`src/rtl/cdf_accumulator_if.sv`:
```
// ----------------------------------------------------------------------------
// cdf_accumulator_if
//   Bundles the start/status signals and the scratch-memory bus of the CDF
//   accumulator.
//   master : the accumulator (drives addresses, write data, status)
//   slave  : scratch memory / controller side
//   Signals:
//     enable              start request
//     cdf_sc_mem_rd_addr  scratch read address (read port 1)
//     cdf_sc_mem_rd_data  scratch read data, lane k = bits [32k+31:32k]
//     cdf_sc_mem_wt_addr  scratch write address
//     cdf_sc_mem_wt_data  CDF word, same lane packing as the histogram
//     cdf_sc_mem_wt_en    write strobe, one cycle per word
//     busy                operation in progress
//     cdf_sc_mem_wt_done  one-cycle pulse after the last word is written
//     cdf_min             first non-zero CDF value
// ----------------------------------------------------------------------------
interface cdf_accumulator_if;
    logic         enable;
    logic [15:0]  cdf_sc_mem_rd_addr;
    logic [127:0] cdf_sc_mem_rd_data;
    logic [15:0]  cdf_sc_mem_wt_addr;
    logic [127:0] cdf_sc_mem_wt_data;
    logic         cdf_sc_mem_wt_en;
    logic         busy;
    logic         cdf_sc_mem_wt_done;
    logic [31:0]  cdf_min;

    modport master (
        input  enable, cdf_sc_mem_rd_data,
        output cdf_sc_mem_rd_addr, cdf_sc_mem_wt_addr, cdf_sc_mem_wt_data,
               cdf_sc_mem_wt_en, busy, cdf_sc_mem_wt_done, cdf_min
    );

    modport slave (
        output enable, cdf_sc_mem_rd_data,
        input  cdf_sc_mem_rd_addr, cdf_sc_mem_wt_addr, cdf_sc_mem_wt_data,
               cdf_sc_mem_wt_en, busy, cdf_sc_mem_wt_done, cdf_min
    );
endinterface

```
`src/rtl/cdf_accumulator.sv`:
```
// ----------------------------------------------------------------------------
// cdf_accumulator
//   Histogram-equalization stage. On a start pulse it reads NUM_WORDS
//   histogram words (4 x 32-bit bins each) from scratch memory, forms the
//   running cumulative sum and writes the CDF back in the same packing.
//   cdf_min reports the first non-zero CDF value (0 if none).
//   Ports:
//     clk    single clock, rising edge
//     reset  synchronous, active-high
//     bus    cdf_accumulator_if.master (start, scratch bus, status)
//   Per word: READ (issue address) -> ACC (data arrives, prefix sums)
//   -> WRITE (one write strobe). 32-bit arithmetic wraps modulo 2^32.
// ----------------------------------------------------------------------------
module cdf_accumulator #(
    parameter logic [15:0] HIST_BASE = 16'h0000,
    parameter logic [15:0] CDF_BASE  = 16'h0040,
    parameter int          NUM_WORDS = 64
) (
    input  logic               clk,
    input  logic               reset,
    cdf_accumulator_if.master  bus
);

    localparam int          LANES    = 4;
    localparam logic [15:0] LAST_IDX = 16'(NUM_WORDS - 1);

    typedef enum logic [2:0] {
        S_IDLE,
        S_READ,
        S_ACC,
        S_WRITE,
        S_DONE
    } state_t;

    state_t state_q, state_d;

    logic [31:0]             sum_q,     sum_d;
    logic [15:0]             idx_q,     idx_d;
    logic                    found_q,   found_d;
    logic [31:0]             cdf_min_q, cdf_min_d;
    logic [15:0]             rd_addr_q, rd_addr_d;
    logic [15:0]             wt_addr_q, wt_addr_d;
    logic [127:0]            wt_data_q, wt_data_d;

    logic [LANES-1:0][31:0]  hist_lane;
    logic [LANES-1:0][31:0]  cdf_lane;
    logic [31:0]             run_sum;
    logic                    nz_found;
    logic [31:0]             nz_val;

    // ------------------------------------------------------------------------
    // Lane prefix sums and first-non-zero search
    // ------------------------------------------------------------------------
    assign hist_lane = bus.cdf_sc_mem_rd_data;

    always_comb begin
        run_sum = sum_q;
        for (int k = 0; k < LANES; k++) begin
            run_sum     = run_sum + hist_lane[k];
            cdf_lane[k] = run_sum;
        end
    end

    // Scan high to low so the lowest-index non-zero lane wins.
    always_comb begin
        nz_found = 1'b0;
        nz_val   = 32'd0;
        for (int k = LANES - 1; k >= 0; k--) begin
            if (cdf_lane[k] != 32'd0) begin
                nz_found = 1'b1;
                nz_val   = cdf_lane[k];
            end
        end
    end

    // ------------------------------------------------------------------------
    // FSM: state register
    // ------------------------------------------------------------------------
    always_ff @(posedge clk) begin
        if (reset) state_q <= S_IDLE;
        else       state_q <= state_d;
    end

    // ------------------------------------------------------------------------
    // FSM: next state
    // ------------------------------------------------------------------------
    always_comb begin
        state_d = state_q;
        case (state_q)
            S_IDLE:  if (bus.enable) state_d = S_READ;
            S_READ:  state_d = S_ACC;
            S_ACC:   state_d = S_WRITE;
            S_WRITE: state_d = (idx_q == LAST_IDX) ? S_DONE : S_READ;
            S_DONE:  state_d = S_IDLE;
            default: state_d = S_IDLE;
        endcase
    end

    // ------------------------------------------------------------------------
    // FSM: outputs (Moore strobes) and datapath next-state
    // ------------------------------------------------------------------------
    always_comb begin
        sum_d     = sum_q;
        idx_d     = idx_q;
        found_d   = found_q;
        cdf_min_d = cdf_min_q;
        rd_addr_d = rd_addr_q;
        wt_addr_d = wt_addr_q;
        wt_data_d = wt_data_q;

        case (state_q)
            S_IDLE: begin
                if (bus.enable) begin
                    sum_d     = 32'd0;
                    idx_d     = 16'd0;
                    found_d   = 1'b0;
                    cdf_min_d = 32'd0;
                    rd_addr_d = HIST_BASE;
                end
            end
            S_ACC: begin
                wt_data_d = cdf_lane;
                wt_addr_d = CDF_BASE + idx_q;
                sum_d     = cdf_lane[LANES-1];
                if (!found_q && nz_found) begin
                    cdf_min_d = nz_val;
                    found_d   = 1'b1;
                end
            end
            S_WRITE: begin
                // Read address is staged here so it is already stable for
                // the whole READ cycle of the next word.
                if (idx_q != LAST_IDX) begin
                    idx_d     = idx_q + 16'd1;
                    rd_addr_d = HIST_BASE + idx_q + 16'd1;
                end
            end
            default: ;
        endcase
    end

    always_comb begin
        bus.cdf_sc_mem_wt_en   = (state_q == S_WRITE);
        bus.cdf_sc_mem_wt_done = (state_q == S_DONE);
        bus.busy               = (state_q == S_READ) || (state_q == S_ACC) ||
                                 (state_q == S_WRITE);
        bus.cdf_sc_mem_rd_addr = rd_addr_q;
        bus.cdf_sc_mem_wt_addr = wt_addr_q;
        bus.cdf_sc_mem_wt_data = wt_data_q;
        bus.cdf_min            = cdf_min_q;
    end

    // ------------------------------------------------------------------------
    // Datapath registers
    // ------------------------------------------------------------------------
    always_ff @(posedge clk) begin
        if (reset) begin
            sum_q     <= 32'd0;
            idx_q     <= 16'd0;
            found_q   <= 1'b0;
            cdf_min_q <= 32'd0;
            rd_addr_q <= 16'd0;
            wt_addr_q <= 16'd0;
            wt_data_q <= 128'd0;
        end else begin
            sum_q     <= sum_d;
            idx_q     <= idx_d;
            found_q   <= found_d;
            cdf_min_q <= cdf_min_d;
            rd_addr_q <= rd_addr_d;
            wt_addr_q <= wt_addr_d;
            wt_data_q <= wt_data_d;
        end
    end

endmodule

```
`src/flat_wrapper.sv`:
```
// flat-port wrapper written by rule: the top's interface ports become plain ports
module cdf_accumulator_flat 
#(
    parameter logic [15:0] HIST_BASE = 16'h0000,
    parameter logic [15:0] CDF_BASE  = 16'h0040,
    parameter int          NUM_WORDS = 64
)
  (clk, reset, bus_enable, bus_cdf_sc_mem_rd_data, bus_cdf_sc_mem_rd_addr, bus_cdf_sc_mem_wt_addr, bus_cdf_sc_mem_wt_data, bus_cdf_sc_mem_wt_en, bus_busy, bus_cdf_sc_mem_wt_done, bus_cdf_min);
  cdf_accumulator_if bus_i ();
  input  logic clk;
  input  logic reset;
  input wire logic [$bits(bus_i.enable)-1:0] bus_enable;
  input wire logic [$bits(bus_i.cdf_sc_mem_rd_data)-1:0] bus_cdf_sc_mem_rd_data;
  output wire logic [$bits(bus_i.cdf_sc_mem_rd_addr)-1:0] bus_cdf_sc_mem_rd_addr;
  output wire logic [$bits(bus_i.cdf_sc_mem_wt_addr)-1:0] bus_cdf_sc_mem_wt_addr;
  output wire logic [$bits(bus_i.cdf_sc_mem_wt_data)-1:0] bus_cdf_sc_mem_wt_data;
  output wire logic [$bits(bus_i.cdf_sc_mem_wt_en)-1:0] bus_cdf_sc_mem_wt_en;
  output wire logic [$bits(bus_i.busy)-1:0] bus_busy;
  output wire logic [$bits(bus_i.cdf_sc_mem_wt_done)-1:0] bus_cdf_sc_mem_wt_done;
  output wire logic [$bits(bus_i.cdf_min)-1:0] bus_cdf_min;
  assign bus_i.enable = bus_enable;
  assign bus_i.cdf_sc_mem_rd_data = bus_cdf_sc_mem_rd_data;
  assign bus_cdf_sc_mem_rd_addr = bus_i.cdf_sc_mem_rd_addr;
  assign bus_cdf_sc_mem_wt_addr = bus_i.cdf_sc_mem_wt_addr;
  assign bus_cdf_sc_mem_wt_data = bus_i.cdf_sc_mem_wt_data;
  assign bus_cdf_sc_mem_wt_en = bus_i.cdf_sc_mem_wt_en;
  assign bus_busy = bus_i.busy;
  assign bus_cdf_sc_mem_wt_done = bus_i.cdf_sc_mem_wt_done;
  assign bus_cdf_min = bus_i.cdf_min;
  cdf_accumulator #(.HIST_BASE(HIST_BASE), .CDF_BASE(CDF_BASE), .NUM_WORDS(NUM_WORDS)) u_core (.clk(clk), .reset(reset), .bus(bus_i));
endmodule
```
`config.mk`:
```
export PLATFORM = ihp-sg13g2
export DESIGN_NAME = cdf_accumulator_flat
export DESIGN_NICKNAME = d
export VERILOG_FILES = /design/src/rtl/cdf_accumulator_if.sv /design/src/rtl/cdf_accumulator.sv /design/src/flat_wrapper.sv
export SDC_FILE = /design/constraint.sdc
export NUM_CORES = 1
export LEC_CHECK = 0
export ABC_CLOCK_PERIOD_IN_PS = 14650
export BUFFER_PORTS_ARGS = -buffer_cell sg13g2_buf_4
export CAP_MARGIN = 20
export CORE_MARGIN = 20
export CORE_UTILIZATION = 60
export DETAILED_ROUTE_END_ITERATION = 7
export MAX_ROUTING_LAYER = Metal4
export PLACE_DENSITY_LB_ADDON = 0.15
export SLEW_MARGIN = 5
export SYNTH_ARGS = -nofsm -noshare
export SYNTH_HDL_FRONTEND = slang
export SYNTH_SLANG_ARGS = --single-unit
```
`constraint.sdc`:
```
create_clock -name clk -period 14.65 [get_ports clk]
set_input_delay 2.93 -clock clk [delete_from_list [all_inputs] [get_ports clk]]
set_output_delay 2.93 -clock clk [all_outputs]
set_load 0.005 [all_outputs]
```
==> flow_metrics.env, run 1 <==
export IMPL_multiInputGateArea_mm2=0.0222
export IMPL_setup_viol=0
export IMPL_fin_skew_ns=0.0167
export IMPL_finalMaxSlewViolations=0
export IMPL_crit_arrival_ns=11.02
export IMPL_port_buffers=325
export IMPL_firstDrtPassIters=5
export IMPL_path_max_fanout=8
export IMPL_clock_path_buffers=3
export IMPL_drc=0
export IMPL_setup_tns_final_ns=0
export IMPL_seq_area_mm2=0.0112
export IMPL_maxCapViolations=0
export IMPL_cts_root_buf="buf_8"
export IMPL_tap_cells=0
export IMPL_grt_max_degree=9
export IMPL_cts_sinks=228
export IMPL_antenna_left=0
export IMPL_hold_viol=0
export IMPL_wl_metal4_mm=6.64
export IMPL_worstPathRequired_ns=14.83
export IMPL_clk_pin_slew_ns=0.03
export IMPL_ys_flop_type="dfrbpq_1"
export IMPL_grt_pass1_vias=20666
export IMPL_critical_path_slowest_cell="nor4_1"
export IMPL_dp_slack_ns=3.83
export IMPL_syn_inst=2929
export IMPL_ctsResizeCount=0
export IMPL_cp_slowest_stage_delay_ns=0.62
export IMPL_cts_buffers=38
export IMPL_drt_metal2_wl_mm=46.4
export IMPL_crit_type="input pin to register"
export IMPL_netlist_area_mm2=0.0372
export IMPL_drive_gt1_share_pct=12.5
export IMPL_die_height_um=289
export IMPL_fin_hold_ws_ns=0.299
export IMPL_synth_cell_type_count=39
export IMPL_via_per_inst=6.54
export IMPL_syn2layout_area_growth_pct=15.5
export IMPL_synth_seq_cells=228
export IMPL_wl_per_cell_um=29.3
export IMPL_dp_hpwl_mm=80.3
export IMPL_die_x_um=289
export IMPL_cp_end_kind="register"
export IMPL_synthTopCellsByArea="dfrbpq_1, a21oi_1, nor2_1, nand2_1, xnor2_1"
export IMPL_antenna_found_initial=0
export IMPL_rsz0062_at_grt="no"
export IMPL_wirelength_mm=96.4
export IMPL_htreeDepth=3
export IMPL_fin_crit_sh_pct=74.0
export IMPL_route_metal3_wl_mm=43.3
export IMPL_vias=21468
export IMPL_drtIter0Drc=1575
export IMPL_period_needed_ns=10.84
export IMPL_tightest_slew_ns=1.10
export IMPL_grt_pass1_wl_mm=144
export IMPL_run_status="complete, no violations"
export IMPL_rows=65
export IMPL_netlist_area_leader_share_pct=30.0
export IMPL_grt_use_total_pct=20.1
export IMPL_postCtsSetupBuffers=0
export IMPL_nets=3413
export IMPL_maxSlewHeadroom_pct=56.1
export IMPL_clock_latency_ns=0.31
export IMPL_cts_hold_buf=0
export IMPL_num_io_pins=326
export IMPL_yosys_warnings=1
export IMPL_yosysTopAreaCell="dfrbpq_1"
export IMPL_cts_tree="done"
export IMPL_path_common_cell="a221oi_1"
export IMPL_grt_overflow_total=0
export IMPL_worstSetupStartpointType="input pin"
export IMPL_hp_class="register to register"
export IMPL_placedCellCount=3242
export IMPL_die_area_mm2=0.0836
export IMPL_gp_congestion=0.736
export IMPL_drv_fanout=0
export IMPL_max_freq_mhz=92.3
export IMPL_yosysSeqAreaShare_pct=30.0
export IMPL_synth_avg_cell_area_um2=12.7
export IMPL_core_area_mm2=0.0611
export IMPL_diodes=0
export IMPL_nFillCells=3038
export IMPL_final_cells=3284
export IMPL_initial_core_util_pct=60.9
export IMPL_setup_ws_ns=3.81
cells by family (layout without fill, tap and decap cells):
group,after synthesis,in the layout,synth area share [%]
and+or+nand+nor,1314,1314,31.1
xor gates and xnor gates,220,220,8.58
AOI/OAI and AO/OA,631,631,17.6
muxes,47,47,2.29
other,1,228,0.0195
buffers and inverters,488,616,10.4
DFF,228,228,30.0
synth_stat cells (27+ instances only):
cell and n:
nor3_1 134, a221oi_1 82, mux2_1 47, nand4_1 39, inv_1 114, nand3_1 82
buf_2 56, nand2_1 323, nor4_1 59, xor2_1 60, a21oi_1 281, nand2b_1 48
dfrbpq_1 228, and2_1 86, and3_1 31, nor2_1 328, a21o_1 63, or2_1 57
xnor2_1 160, buf_4 27, buf_1 280, a22oi_1 33, o21ai_1 155
cells in the final DEF (no fill, tap or decap), types with 60 or more instances in the layout:
master,netlist,routed
buf_4,27,325
nand2_1,323,323
xnor2_1,160,160
nor2_1,328,328
a21o_1,63,63
nand3_1,82,82
a21oi_1,281,281
tiehi,1,228
a221oi_1,82,82
buf_1,280,135
inv_1,114,114
xor2_1,60,60
dfrbpq_1,228,228
o21ai_1,155,155
nor3_1,134,134
and2_1,86,86
flip-flops by register name (all words and copies together) (netlist names):
name	cells
u_core.sum_q	32
u_core.bus.cdf_min	32
u_core.bus.cdf_sc_mem_wt_addr	16
u_core.bus.cdf_sc_mem_wt_data	128
u_core.idx_q	16
u_core.found_q	1
u_core.state_q	3
per-layer routing:
layer   part of all wire, %  GRT usage [%]  vias up
Metal5                    0              -        -
Metal4                  6.9          0.988        0
Metal3                   45           23.3      977
Metal2                   48           35.0     9955
Metal1                    -              -    10536
final cells by class:
class | count | share of cell area (%)
Clock inverter | 1 | 0.0253
Inverter | 114 | 1.44
Multi-Input combinational cell | 2212 | 51.6
Sequential cell | 228 | 26.0
Clock buffer | 41 | 3.87
Tie cell | 228 | 3.85
Timing Repair Buffer | 460 | 13.3
final timing paths:
check,startpoint,to,slack [ns],cells after the start
max,bus_cdf_sc_mem_rd_data[1],u_core.bus.cdf_min[11]$_SDFFE_PP0P_,3.81,33
max reg2reg,u_core.sum_q[0]$_SDFFE_PP0P_,u_core.bus.cdf_min[11]$_SDFFE_PP0P_,6.22,32
min,u_core.bus.cdf_sc_mem_wt_data[91]$_SDFFE_PP0P_,u_core.bus.cdf_sc_mem_wt_data[91]$_SDFFE_PP0P_,0.30,2
min reg2reg,u_core.bus.cdf_sc_mem_wt_data[91]$_SDFFE_PP0P_,u_core.bus.cdf_sc_mem_wt_data[91]$_SDFFE_PP0P_,0.30,2
critical path: cells and delay by family:
kind	cells	cell delay (ns)
simple gates	12	3.06
mux	1	0.21
compound gates	17	4.21
buf+inv	3	0.59
stage by stage:
step / instance area [um^2] / util (%)
5_1_grt: 43000 / 70.4
3_5_place_dp: 41300 / 67.6
6_report: 43000 / 70.4
3_3_place_gp: 41300 / 67.6
4_1_cts: 43000 / 70.4
2_1_floorplan: 38900 / -
Power of run 1 is not shown: default switching activity piles up to over one toggle a cycle in this logic, so the estimate is an artifact.
==> run 2, diff against run 1 <==
ABC_CLOCK_PERIOD_IN_PS = 8900   (was 14650)
CORE_UTILIZATION = 54   (was 60)
clock period = 8.9 ns   (was 14.65 ns; I/O delays follow)
==> flow_metrics.env, run 2 (synthesized netlist as in run 1, its figures left out) <==
export IMPL_run_status="complete, no violations"
export IMPL_drv_fanout=0
export IMPL_diodes=0
export IMPL_cts_hold_buf=0
export IMPL_drtIter0Drc=1623
export IMPL_htreeDepth=3
export IMPL_drc=0
export IMPL_setup_viol=0
export IMPL_rows=68
export IMPL_tap_cells=0
export IMPL_cp_end_kind="register"
export IMPL_path_max_fanout=8
export IMPL_vias=21828
export IMPL_cts_tree="done"
export IMPL_cts_root_buf="buf_8"
export IMPL_antenna_found_initial=0
export IMPL_worstPathRequired_ns=9.10
export IMPL_die_x_um=303
export IMPL_drive_gt1_share_pct=12.5
export IMPL_maxCapViolations=0
export IMPL_critical_path_slowest_cell="a221oi_1"
export IMPL_hp_class="register to register"
export IMPL_use_metal3_pct=21.6
export IMPL_fin_skew_ns=0.0210
export IMPL_largest_reg_flops=128
export IMPL_fin_hold_ws_ns=0.296
export IMPL_hold_viol=0
export IMPL_clock_latency_ns=0.32
export IMPL_wl_per_cell_um=29.6
export IMPL_finalMaxSlewViolations=0
export IMPL_crit_arrival_ns=8.70
export IMPL_cts_sinks=228
export IMPL_path_common_cell="a221oi_1"
export IMPL_antenna_left=0
export IMPL_grt_max_degree=9
export IMPL_crit_type="input pin to register"
export IMPL_mostFrequentLayoutCells="nor2_1, buf_4, nand2_1, a21oi_1"
export IMPL_clock_path_buffers=3
export IMPL_grt_overflow_total=0
export IMPL_metal2_usage_pct=33.0
export IMPL_reg2reg_slack_ns=1.60
export IMPL_die_height_um=303
export IMPL_firstDrtPassIters=5
export IMPL_num_io_pins=326
export IMPL_core_area_mm2=0.0674
export IMPL_grt_pass1_wl_mm=147
export IMPL_finish_utilization_pct=64.2
export IMPL_final_common_cell="nor2_1"
export IMPL_tightest_slew_ns=0.962
export IMPL_rsz0062_at_grt="no"
export IMPL_fin_crit_sh_pct=95.6
export IMPL_period_needed_ns=8.51
export IMPL_grt_pass1_vias=20610
export IMPL_nets=3447
export IMPL_dp_hpwl_mm=82.1
export IMPL_initial_core_util_pct=55.3
export IMPL_grt_use_total_pct=18.7
export IMPL_die_area_mm2=0.0915
export IMPL_setup_tns_final_ns=0
export IMPL_max_freq_mhz=118
export IMPL_gp_congestion=0.722
export IMPL_wirelength_mm=98.3
export IMPL_syn2layout_area_growth_pct=16.2
export IMPL_cp_slowest_stage_delay_ns=0.37
export IMPL_via_per_inst=6.58
export IMPL_clk_pin_slew_ns=0.03
export IMPL_busiest_layer="Metal2"
export IMPL_cts_buffers=38
export IMPL_port_buffers=325
export IMPL_worstSetupStartpointType="input pin"
export IMPL_maxSlewHeadroom_pct=61.6
export IMPL_grtUsagemetal4_pct=0.708
## run 2: per-stage QoR
stage | std cells | setup WS, ns | area (um^2)
after global routing | 3318 | 0.0224 | 43300
after floorplan | 3156 | 1.54 | 38900
final | 3318 | 0.391 | 43300
after global placement | 3259 | 0.367 | 41400
after detailed placement | 3259 | 0.0123 | 41400
after CTS | 3301 | 0.359 | 43100
## run 2: critical path, delay by kind of cell
family                    cells  cell delay (ns)
muxes                         1             0.22
buffers and inverters         4             0.70
xor gates and xnor gates      2             0.47
AOI/OAI and AO/OA            13             2.65
and+or+nand+nor              15             2.87
## run 2: final timing paths
path                                                                     from                                       endpoint  cells after the start
worst max register to register                   u_core.sum_q[1]$_SDFFE_PP0P_            u_core.bus.cdf_min[15]$_SDFFE_PP0P_                     34
worst max-delay path                                bus_cdf_sc_mem_rd_data[1]            u_core.bus.cdf_min[15]$_SDFFE_PP0P_                     35
worst min-delay path            u_core.bus.cdf_sc_mem_wt_data[1]$_SDFFE_PP0P_  u_core.bus.cdf_sc_mem_wt_data[1]$_SDFFE_PP0P_                      2
worst min register to register  u_core.bus.cdf_sc_mem_wt_data[1]$_SDFFE_PP0P_  u_core.bus.cdf_sc_mem_wt_data[1]$_SDFFE_PP0P_                      2
## run 2: area by class of cell
class | instances | area [um^2]
Fill cell | 3598 | 24100
Multi-Input combinational cell | 2212 | 22200
Sequential cell | 228 | 11200
Timing Repair Buffer | 494 | 5970
Clock buffer | 41 | 1660
Tie cell | 228 | 1650
Inverter | 114 | 621
Clock inverter | 1 | 10.9
## run 2: repair_timing
action	in CTS	in global routing
gates resized for setup	0	1
endpoints found under the setup margin	0	27
setup buffers	0	17
## run 2: layer usage
layer / wire, um / vias up
Metal1: - / 10626
Metal2: 48000 / 10195
Metal3: 44100 / 1007
Metal4: 6200 / 0
Metal5: 0 / -
Power of run 2 is left out for the same reason.
==> run 3, diff against run 2 <==
--- a/config.mk
+++ b/config.mk
@@ -7,3 +7,3 @@
 export LEC_CHECK = 0
-export ABC_CLOCK_PERIOD_IN_PS = 8900
+export ABC_CLOCK_PERIOD_IN_PS = 7600
 export BUFFER_PORTS_ARGS = -buffer_cell sg13g2_buf_4
==> constraint.sdc (replaced) <==
create_clock -name clk -period 7.6 [get_ports clk]
set_input_delay 1.52 -clock clk [delete_from_list [all_inputs] [get_ports clk]]
set_output_delay 1.52 -clock clk [all_outputs]
set_load 0.02 [all_outputs]
==> flow_metrics.env, run 3 (synthesized netlist as in run 1, its figures left out) <==
export IMPL_antenna_left=0
export IMPL_worstPathRequired_ns=7.78
export IMPL_critical_path_slowest_cell="a221oi_1"
export IMPL_drv_fanout=0
export IMPL_crit_type="input pin to register"
export IMPL_diodes=0
export IMPL_nFillCells=3499
export IMPL_hp_class="register to register"
export IMPL_final_common_cell="nor2_1"
export IMPL_wl_per_cell_um=28.9
export IMPL_syn2layout_area_growth_pct=20.1
export IMPL_core_area_mm2=0.0674
export IMPL_drive_gt1_share_pct=13.1
export IMPL_maxCapViolations=0
export IMPL_drc=0
export IMPL_drtIter0Drc=1809
export IMPL_tap_cells=0
export IMPL_cp_end_kind="register"
export IMPL_port_buffers=325
export IMPL_cts_buffers=38
export IMPL_via_per_inst=6.39
export IMPL_num_io_pins=326
export IMPL_dp_slack_ns=-0.197
export IMPL_hold_viol=0
export IMPL_tightest_slew_ns=1.16
export IMPL_clk_pin_slew_ns=0.03
export IMPL_gp_congestion=0.728
export IMPL_mostFrequentLayoutCells="nor2_1, buf_4, nand2_1, buf_1, a21oi_1"
export IMPL_fin_crit_sh_pct=96.9
export IMPL_dp_hpwl_mm=84.1
export IMPL_initial_core_util_pct=55.3
export IMPL_worstSetupStartpointType="input pin"
export IMPL_grt_max_degree=9
export IMPL_placed_area_mm2=0.0425
export IMPL_rows=68
export IMPL_cts_tree="done"
export IMPL_die_height_um=303
export IMPL_vias=22242
export IMPL_die_area_mm2=0.0915
export IMPL_path_max_fanout=8
export IMPL_clock_path_buffers=3
export IMPL_setup_ws_ns=0.234
export IMPL_antenna_found_initial=0
export IMPL_grt_overflow_total=0
export IMPL_grt_use_total_pct=19.2
export IMPL_finalMaxSlewViolations=0
export IMPL_cts_sinks=228
export IMPL_max_freq_mhz=136
export IMPL_maxSlewHeadroom_pct=53.9
export IMPL_die_x_um=303
export IMPL_clock_latency_ns=0.31
export IMPL_grt_pass1_vias=21403
export IMPL_cts_root_buf="buf_8"
export IMPL_cp_slowest_stage_delay_ns=0.26
export IMPL_firstDrtPassIters=5
export IMPL_path_common_cell="a221oi_1"
export IMPL_fin_area_mm2=0.0447
export IMPL_nets=3612
export IMPL_grt_pass1_wl_mm=151
export IMPL_fin_skew_ns=0.0181
export IMPL_crit_arrival_ns=7.55
export IMPL_htreeDepth=3
export IMPL_wirelength_mm=101
export IMPL_period_needed_ns=7.37
export IMPL_run_status="complete, no violations"
export IMPL_setup_viol=0
export IMPL_largest_reg_flops=128
-- run 3: cell type report --
| cell class | instances | area, um^2 | share of cell area, % |
|---|---|---|---|
| Multi-Input combinational cell | 2212 | 22300 | 49.9 |
| Sequential cell | 228 | 11200 | 25.0 |
| Tie cell | 228 | 1650 | 3.70 |
| Clock buffer | 41 | 1660 | 3.72 |
| Clock inverter | 1 | 10.9 | 0.0244 |
| Timing Repair Buffer | 659 | 7250 | 16.2 |
| Inverter | 114 | 621 | 1.39 |
-- run 3: worst paths after layout --
check / startpoint / endpoint / slack (ns) / cells after the start
worst max-delay path: bus_cdf_sc_mem_rd_data[1] / u_core.bus.cdf_min[21]$_SDFFE_PP0P_ / 0.23 / 41
worst min-delay path: u_core.bus.cdf_sc_mem_wt_data[105]$_SDFFE_PP0P_ / u_core.bus.cdf_sc_mem_wt_data[105]$_SDFFE_PP0P_ / 0.30 / 2
worst max register to register: u_core.sum_q[0]$_SDFFE_PP0P_ / u_core.bus.cdf_min[21]$_SDFFE_PP0P_ / 1.21 / 37
worst min register to register: u_core.bus.cdf_sc_mem_wt_data[105]$_SDFFE_PP0P_ / u_core.bus.cdf_sc_mem_wt_data[105]$_SDFFE_PP0P_ / 0.30 / 2
-- run 3: per-stage QoR --
| stage | util (%) | hold WS, ns | std cells | TNS [ns] |
|---|---|---|---|---|
| after floorplan | - | 0.281 | 3156 | 0 |
| after global placement | 63.1 | 0.286 | 3397 | -0.288 |
| after detailed placement | 63.1 | 0.293 | 3397 | -4.87 |
| after CTS | 65.6 | 0.301 | 3439 | 0 |
| after global routing | 66.4 | 0.312 | 3483 | -1.84 |
| final | 66.4 | 0.300 | 3483 | 0 |
-- run 3: routing by layer --
metal   track usage [%]  wire length, um
Metal5                -                0
Metal2             33.9            49400
Metal3             22.0            44700
Metal4            0.809             6650
-- run 3: worst max-delay path: cells and delay by family --
| kind | cells | cell delay [ns] |
|---|---|---|
| compound gates | 16 | 2.54 |
| xor+xnor | 2 | 0.33 |
| buf+inv | 10 | 1.29 |
| mux | 2 | 0.29 |
| simple gates | 11 | 1.56 |
-- run 3: timing repair --
action | in CTS | in global routing
hold buffers | 0 | 0
setup buffers | 0 | 44
resized for setup | 0 | 24
endpoints found under the setup margin | 0 | 37
Power of run 3 is left out for the same reason.
